[config.mk]
export PLATFORM = asap7
export DESIGN_NAME = scratch_pad_bank
export DESIGN_NICKNAME = d
export VERILOG_FILES = /design/src/rtl/scratch_pad_bank.sv
export SDC_FILE = /design/constraint.sdc
export NUM_CORES = 1
export LEC_CHECK = 0
export BUFFER_PORTS_ARGS = -buffer_cell BUFx2_ASAP7_75t_R
export CAP_MARGIN = 10
export CORE_ASPECT_RATIO = 1.2
export CORE_UTILIZATION = 50
export CORNER = WC
export CTS_CLUSTER_DIAMETER = 40
export DETAILED_ROUTE_END_ITERATION = 12
export PLACE_DENSITY = 0.77
export SYNTH_ARGS = -nofsm -noshare
export SYNTH_HDL_FRONTEND = slang
export SYNTH_SLANG_ARGS = --single-unit
[constraint.sdc]
# times in ps, capacitances in fF
create_clock -name OPB_CLK -period 740 [get_ports OPB_CLK]
set_clock_uncertainty 15 [all_clocks]
set_input_delay 222 -clock OPB_CLK [delete_from_list [all_inputs] [get_ports OPB_CLK]]
set_output_delay 222 -clock OPB_CLK [all_outputs]
set_load 5 [all_outputs]
[src/rtl/scratch_pad_bank.sv]
// Purpose : per-FPGA ID/debug register bank on the OPB slave decode.
// Latency : every SP_RE/SP_WE strobe is acknowledged exactly one cycle later.
// Backpressure: none; the bank accepts one access per cycle, back to back.
//
// Register map (word address, OPB_ADDR[4:0]):
//    0 VERSION (RO)   1 ID (RO)   2 DATE (RO)   3 UPTIME (RO)
//    4 KEY (W: unlock key sequence, R: {30'b0, lock_state})
//    8 .. 8+NUM_SP-1  scratch registers, writable only while UNLOCKED
//
// Ports:
//    OPB_CLK    clock
//    OPB_RST    synchronous active-high reset
//    OPB_ADDR   word address, only [4:0] decoded
//    SP_DI      write data
//    SP_BE      byte enables, SP_BE[n] gates SP_DI[8n+7:8n] (scratch only)
//    SP_RE      read strobe, one cycle per access
//    SP_WE      write strobe, one cycle per access
//    SP_DO      read data, zero whenever SP_ACK is low
//    SP_ACK     one-cycle acknowledge
//    SP_ERR     qualifies SP_ACK, 1 = access rejected
//    SP_LOCKED  1 whenever the lock FSM is not UNLOCKED

module scratch_pad_bank #(
   parameter logic [31:0] VERSION        = 32'h1234_5678,
   parameter logic [31:0] ID             = 32'h0000_0050,
   parameter logic [31:0] DATE           = 32'h2025_0714,
   parameter int          NUM_SP         = 4,              // legal 1..8
   parameter logic [31:0] SP_INIT        = 32'hCAFE_0000,
   parameter int          UNLOCK_TIMEOUT = 1024             // 0 = never relock
) (
   input  logic        OPB_CLK,
   input  logic        OPB_RST,
   input  logic [31:0] OPB_ADDR,
   input  logic [31:0] SP_DI,
   input  logic [3:0]  SP_BE,
   input  logic        SP_RE,
   input  logic        SP_WE,
   output logic [31:0] SP_DO,
   output logic        SP_ACK,
   output logic        SP_ERR,
   output logic        SP_LOCKED
);

   // ------------------------------------------------------------------
   // Constants
   // ------------------------------------------------------------------
   localparam logic [31:0] KEY_ARM    = 32'h0000_A5A5;
   localparam logic [31:0] KEY_UNLOCK = 32'h0000_5A5A;

   localparam logic [4:0] ADDR_VERSION = 5'd0;
   localparam logic [4:0] ADDR_ID      = 5'd1;
   localparam logic [4:0] ADDR_DATE    = 5'd2;
   localparam logic [4:0] ADDR_UPTIME  = 5'd3;
   localparam logic [4:0] ADDR_KEY     = 5'd4;

   localparam logic [3:0] NUM_SP_W = 4'(NUM_SP);

   // Idle counter only has to reach UNLOCK_TIMEOUT-1; relock happens on the
   // edge that would take it to UNLOCK_TIMEOUT.
   localparam int IDLE_W  = (UNLOCK_TIMEOUT > 1) ? $clog2(UNLOCK_TIMEOUT) : 1;
   localparam int TO_M1   = (UNLOCK_TIMEOUT > 0) ? UNLOCK_TIMEOUT - 1 : 0;
   localparam logic [IDLE_W-1:0] IDLE_MAX = IDLE_W'(TO_M1);
   localparam logic [IDLE_W-1:0] IDLE_ONE = IDLE_W'(1);

   typedef enum logic [1:0] {
      LOCKED   = 2'd0,
      ARMED    = 2'd1,
      UNLOCKED = 2'd2
   } lock_state_t;

   // ------------------------------------------------------------------
   // State
   // ------------------------------------------------------------------
   lock_state_t        lock_state;
   lock_state_t        lock_nxt;
   logic [IDLE_W-1:0]  idle_cnt;
   logic [IDLE_W-1:0]  idle_nxt;
   logic [31:0]        uptime_q;
   logic [31:0]        sp_q [NUM_SP];

   // ------------------------------------------------------------------
   // Address decode
   // ------------------------------------------------------------------
   logic [4:0] addr;
   logic [2:0] sp_idx;
   logic       is_ro;
   logic       is_key;
   logic       is_sp;
   logic       addr_unused;

   assign addr        = OPB_ADDR[4:0];
   assign sp_idx      = addr[2:0];
   assign is_ro       = (addr <= ADDR_UPTIME);
   assign is_key      = (addr == ADDR_KEY);
   // Scratch window is 8..15; NUM_SP <= 8 keeps it inside that block.
   assign is_sp       = (addr[4:3] == 2'b01) && ({1'b0, sp_idx} < NUM_SP_W);
   assign addr_unused = ^OPB_ADDR[31:5];

   // ------------------------------------------------------------------
   // Access qualification
   // ------------------------------------------------------------------
   logic wr_key;
   logic wr_sp_ok;
   logic wr_err;
   logic rd_err;

   assign wr_key   = SP_WE && is_key;
   // Uses the lock state of this cycle, so a write that coincides with a
   // timeout relock is still accepted.
   assign wr_sp_ok = SP_WE && is_sp && (lock_state == UNLOCKED);
   // Key writes never fail; everything else that is not an accepted scratch
   // write (RO words, unmapped words, scratch while locked) is rejected.
   assign wr_err   = SP_WE && !is_key && !wr_sp_ok;
   assign rd_err   = !(is_ro || is_key || is_sp);

   // ------------------------------------------------------------------
   // Read mux
   // ------------------------------------------------------------------
   logic [31:0] rd_dat;

   always_comb begin
      rd_dat = 32'h0;
      case (addr)
         ADDR_VERSION: rd_dat = VERSION;
         ADDR_ID:      rd_dat = ID;
         ADDR_DATE:    rd_dat = DATE;
         ADDR_UPTIME:  rd_dat = uptime_q;
         ADDR_KEY:     rd_dat = {30'b0, lock_state};
         default: begin
            if (is_sp) begin
               for (int i = 0; i < NUM_SP; i++) begin
                  if (sp_idx == 3'(i)) begin
                     rd_dat = sp_q[i];
                  end
               end
            end
         end
      endcase
   end

   // ------------------------------------------------------------------
   // Registered response. A combined read+write returns the pre-write
   // value and reports the write's error status.
   // ------------------------------------------------------------------
   always_ff @(posedge OPB_CLK) begin
      if (OPB_RST) begin
         SP_ACK <= 1'b0;
         SP_DO  <= 32'h0;
         SP_ERR <= 1'b0;
      end else begin
         SP_ACK <= SP_RE || SP_WE;
         SP_DO  <= SP_RE ? rd_dat : 32'h0;
         SP_ERR <= SP_WE ? wr_err : (SP_RE && rd_err);
      end
   end

   // ------------------------------------------------------------------
   // Uptime counter, wraps naturally
   // ------------------------------------------------------------------
   always_ff @(posedge OPB_CLK) begin
      if (OPB_RST) begin
         uptime_q <= 32'h0;
      end else begin
         uptime_q <= uptime_q + 32'd1;
      end
   end

   // ------------------------------------------------------------------
   // Scratch registers with byte enables
   // ------------------------------------------------------------------
   always_ff @(posedge OPB_CLK) begin
      if (OPB_RST) begin
         for (int i = 0; i < NUM_SP; i++) begin
            sp_q[i] <= SP_INIT | 32'(i);
         end
      end else if (wr_sp_ok) begin
         for (int i = 0; i < NUM_SP; i++) begin
            if (sp_idx == 3'(i)) begin
               for (int b = 0; b < 4; b++) begin
                  if (SP_BE[b]) begin
                     sp_q[i][8*b +: 8] <= SP_DI[8*b +: 8];
                  end
               end
            end
         end
      end
   end

   // ------------------------------------------------------------------
   // Lock FSM: state register
   // ------------------------------------------------------------------
   always_ff @(posedge OPB_CLK) begin
      if (OPB_RST) begin
         lock_state <= LOCKED;
         idle_cnt   <= '0;
      end else begin
         lock_state <= lock_nxt;
         idle_cnt   <= idle_nxt;
      end
   end

   // ------------------------------------------------------------------
   // Lock FSM: next state. The idle counter is held at zero outside
   // UNLOCKED, which also clears it on entry.
   // ------------------------------------------------------------------
   always_comb begin
      lock_nxt = lock_state;
      idle_nxt = '0;
      case (lock_state)
         LOCKED: begin
            if (wr_key) begin
               lock_nxt = (SP_DI == KEY_ARM) ? ARMED : LOCKED;
            end
         end
         ARMED: begin
            if (wr_key) begin
               lock_nxt = (SP_DI == KEY_UNLOCK) ? UNLOCKED : LOCKED;
            end else if (SP_WE) begin
               // Any non-key write breaks the key sequence.
               lock_nxt = LOCKED;
            end
         end
         UNLOCKED: begin
            if (wr_key) begin
               lock_nxt = LOCKED;
            end else if ((UNLOCK_TIMEOUT != 0) && (idle_cnt == IDLE_MAX)) begin
               lock_nxt = LOCKED;
            end else if (!wr_sp_ok) begin
               idle_nxt = idle_cnt + IDLE_ONE;
            end
         end
         default: begin
            lock_nxt = LOCKED;
         end
      endcase
   end

   assign SP_LOCKED = (lock_state != UNLOCKED);

endmodule
==> Flow_metrics.wiki <==
{| class="wikitable"
! Metric !! Value
|-
| Resize count post-CTS || 0
|-
| Number of remaining DRC errors || 0
|-
| Total standard cell area after synthesis || 136.7 sq um
|-
| Cell family with most CP delay || flip-flops
|-
| Number of register bits inferred by synthesis || 206
|-
| I/O Buffers || 79
|-
| Final max-slew violation count || 0
|-
| Routed wire length || 2865 microns
|-
| Number of nets in the synthesized netlist || 1086
|-
| Via count || 9463
|-
| Die Footprint || 343.8 sq um
|-
| Number of hold violations in the final report || 0
|-
| Final count of negative-setup-slack endpoints || 0
|-
| Hold WS || 71.06 ps
|-
| Highest Clock Rate || 1625 MHz
|-
| Setup repair after global routing missed its margin || false
|-
| Slowest-stage cell, CP || DFFHQNx1
|-
| Global Route Usage Sum || 9.954%
|-
| Clock network latency to the later pin of the worst-skew pair || 138 ps
|-
| Post-synthesis cell count || 1014
|-
| Placed cell area || 143.7 sq um
|-
| Share of layout cells above drive strength 1 || 36.43%
|-
| Cell area after layout || 149.9 sq um
|-
| Syn_area_per_cell || 0.1348 sq um
|-
| Maximum level of the CTS H-tree || 1
|-
| Via-per-instance ratio || 7.693
|-
| Slack of the critical path || 124.7 ps
|-
| Diodes inserted || 0
|-
| Most common flop cell mapped by yosys || DFFHQNx1
|-
| Register area share after synthesis || 43.94%
|-
| Area growth syn-to-layout || 9.629%
|-
| Violation count after the first detailed-route iteration || 245
|-
| Detail-routed net length per standard cell || 2.329 microns
|-
| Pin count of the biggest net entering global routing || 98
|-
| Final antenna-violating net count || 0
|-
| Via count of the first global-routing pass || 8535
|-
| Filler Cells Inserted || 1350
|-
| First drt pass iteration count || 4
|-
| Cell Chain, Critical Path || INVx1, NAND2x1, BUFx2
|-
| Min Tclk post-route || 615.3 ps
|-
| Required time reported for the critical path endpoint || 503 ps
|-
| Arrival time of data at the critical path endpoint || 378 ps
|-
| Final core utilization || 55.83%
|-
| Worst-margin pin slew || 299.6 ps
|-
| Number of library cell types mapped by synthesis || 29
|-
| Slew HR || 6.383%
|-
| Leakage dissipation || 2040 nW
|-
| Sort of element at the end of the critical path || output port
|-
| CTS buffer count || 25
|-
| Global-route wire length before repair || 4449 microns
|-
| Clock transition at the registers of the reported paths || 24 ps
|-
| Height of the chip || 20.11 microns
|-
| Synth top area share || 43.94%
|-
| Buf+Inv Stages, Crit Path || 2
|-
| Design Power || 499.5 uW
|-
| Class of the worst hold path || flop to flop
|-
| Power density over the cells || 3332 mW/mm^2
|-
| Routability cong. || 0.5891
|-
| Post-synth ARST share || 0%
|-
| DIE WIDTH || 17.10 microns
|-
| Cells after DPL || 1185
|-
| Number of max-capacitance violations reported || 0
|-
| Final HPWL DP || 2095 microns
|-
| CTS Hold Buffers Added || 0
|-
| Max Buffers Root-to-Sink || 3
|-
| Num Clock Sinks || 206
|-
| Startpoint type of the worst setup path || flop
|-
| Overflow left after global routing || 0
|-
| Core ar. || 268.5 sq um
|-
| Outcome || finished, final reports clean
|-
| Boundary Pins || 107
|-
| Classification of the worst setup path || flop to output port
|-
| Total Nets Final || 1152
|-
| Clock tree from TritonCTS || done
|-
| Largest stage delay, worst path || 107 ps
|-
| Post-route clock period utilization || 83.15%
|-
| Clk root buf || BUFx4
|-
| Maximum VDD drop || 1.838 mV
|-
| Standard-cell rows || 66
|-
| Initial standard-cell utilization of the core || 50.92%
|-
| Number of synthesis warnings || 1
|-
| Final cell count without fillers || 1230
|-
| Highest fanout seen on the critical path || 5
|-
| Pre-CTS setup slack || 58.78 ps
|-
| Setup TNS Final || 0 ps
|-
| Post-CTS setup-driven buffer insertion count || 0
|-
| Cell taking the most area after synthesis || DFFHQNx1
|-
| Largest cells by area after synthesis || DFFHQNx1, OA21x2, OAI21x1
|}
report_power, final:
part	switching, mW	leakage, nW	internal (mW)
clock	0.0909	110	0.117
combinational	0.0193	1370	0.00902
sequential	0.000634	558	0.261
total	0.111	2040	0.387
cell usage after synthesis, types with 6 or more instances:
library cell  number
OR2x2             25
OA33x2            16
AND3x1            37
AND2x2            11
XOR2x2             6
AO21x1            29
NAND2x1           31
DFFHQNx1         206
OA22x2            29
BUFx2             73
NOR2x1             9
AND4x1             6
OA21x2           146
AOI21x1           35
INVx1            102
AOI22x1           18
OR3x1             91
OR4x1             28
OAI21x1           88
OR5x1              7
final timing paths:
path	startpoint	to	cells after the start	slack, ps
hold reg to reg	uptime_q[29]	uptime_q[29]	1	71
setup reg to reg	uptime_q[0]	uptime_q[27]	5	151
hold / removal	uptime_q[29]	uptime_q[29]	1	71
setup / recovery	lock_state[1]	SP_LOCKED	3	125
cells by family (layout without fill, tap and decap cells):
| group | count (synthesis) | in the layout | share of synthesized area, % |
|---|---|---|---|
| and+or+nand+nor | 250 | 250 | 16.74 |
| buffers and inverters | 180 | 264 | 7.518 |
| xor gates and xnor gates | 6 | 6 | 0.7038 |
| DFF | 206 | 206 | 43.94 |
| AOI/OAI and AO/OA | 372 | 372 | 31.10 |
cell usage in the layout (no fill, tap or decap), types with 31 or more instances in the layout:
| cell | instances |
|---|---|
| AND3x1 | 37 |
| INVx1 | 101 |
| OA21x2 | 146 |
| DFFHQNx1 | 206 |
| OR3x1 | 91 |
| OAI21x1 | 88 |
| NAND2x1 | 31 |
| BUFx2 | 109 |
| AOI21x1 | 35 |
metal layers:
layer	wire (microns)	global-route usage, %	share of wire, %	vias to the layer above
M6	0	0	0	0
M2	1043	24.15	36	5105
M4	346	2.401	12	69
M7	0	0	0	-
M1	-	-	-	3713
M3	1410	20.10	49	576
M5	64	1.757	2.2	0
state kept, by name, indices dropped and copies added (netlist names):
name,cells
uptime_q,32
sp_q,128
idle_cnt,10
SP_ACK,1
SP_ERR,1
lock_state,2
SP_DO,32
worst register-to-register path: stages (launching register included):
cell	delay [ps]
DFFHQNx1	107
OR5x1	109
OR3x1	105
OR4x1	123
OR3x1	71
AOI211x1	25
area by class of cell:
type | count | area, sq um | share of cell area [%]
Clock buffer | 44 | 6.153 | 4.105
Clock inverter | 1 | 0.07290 | 0.04864
Inverter | 102 | 4.476 | 2.986
Multi-Input combinational cell | 628 | 66.37 | 44.28
Sequential cell | 206 | 60.07 | 40.08
Tap cell | 132 | 3.849 | 2.568
Timing Repair Buffer | 117 | 8.894 | 5.934
(Power assumes the default switching activity.)
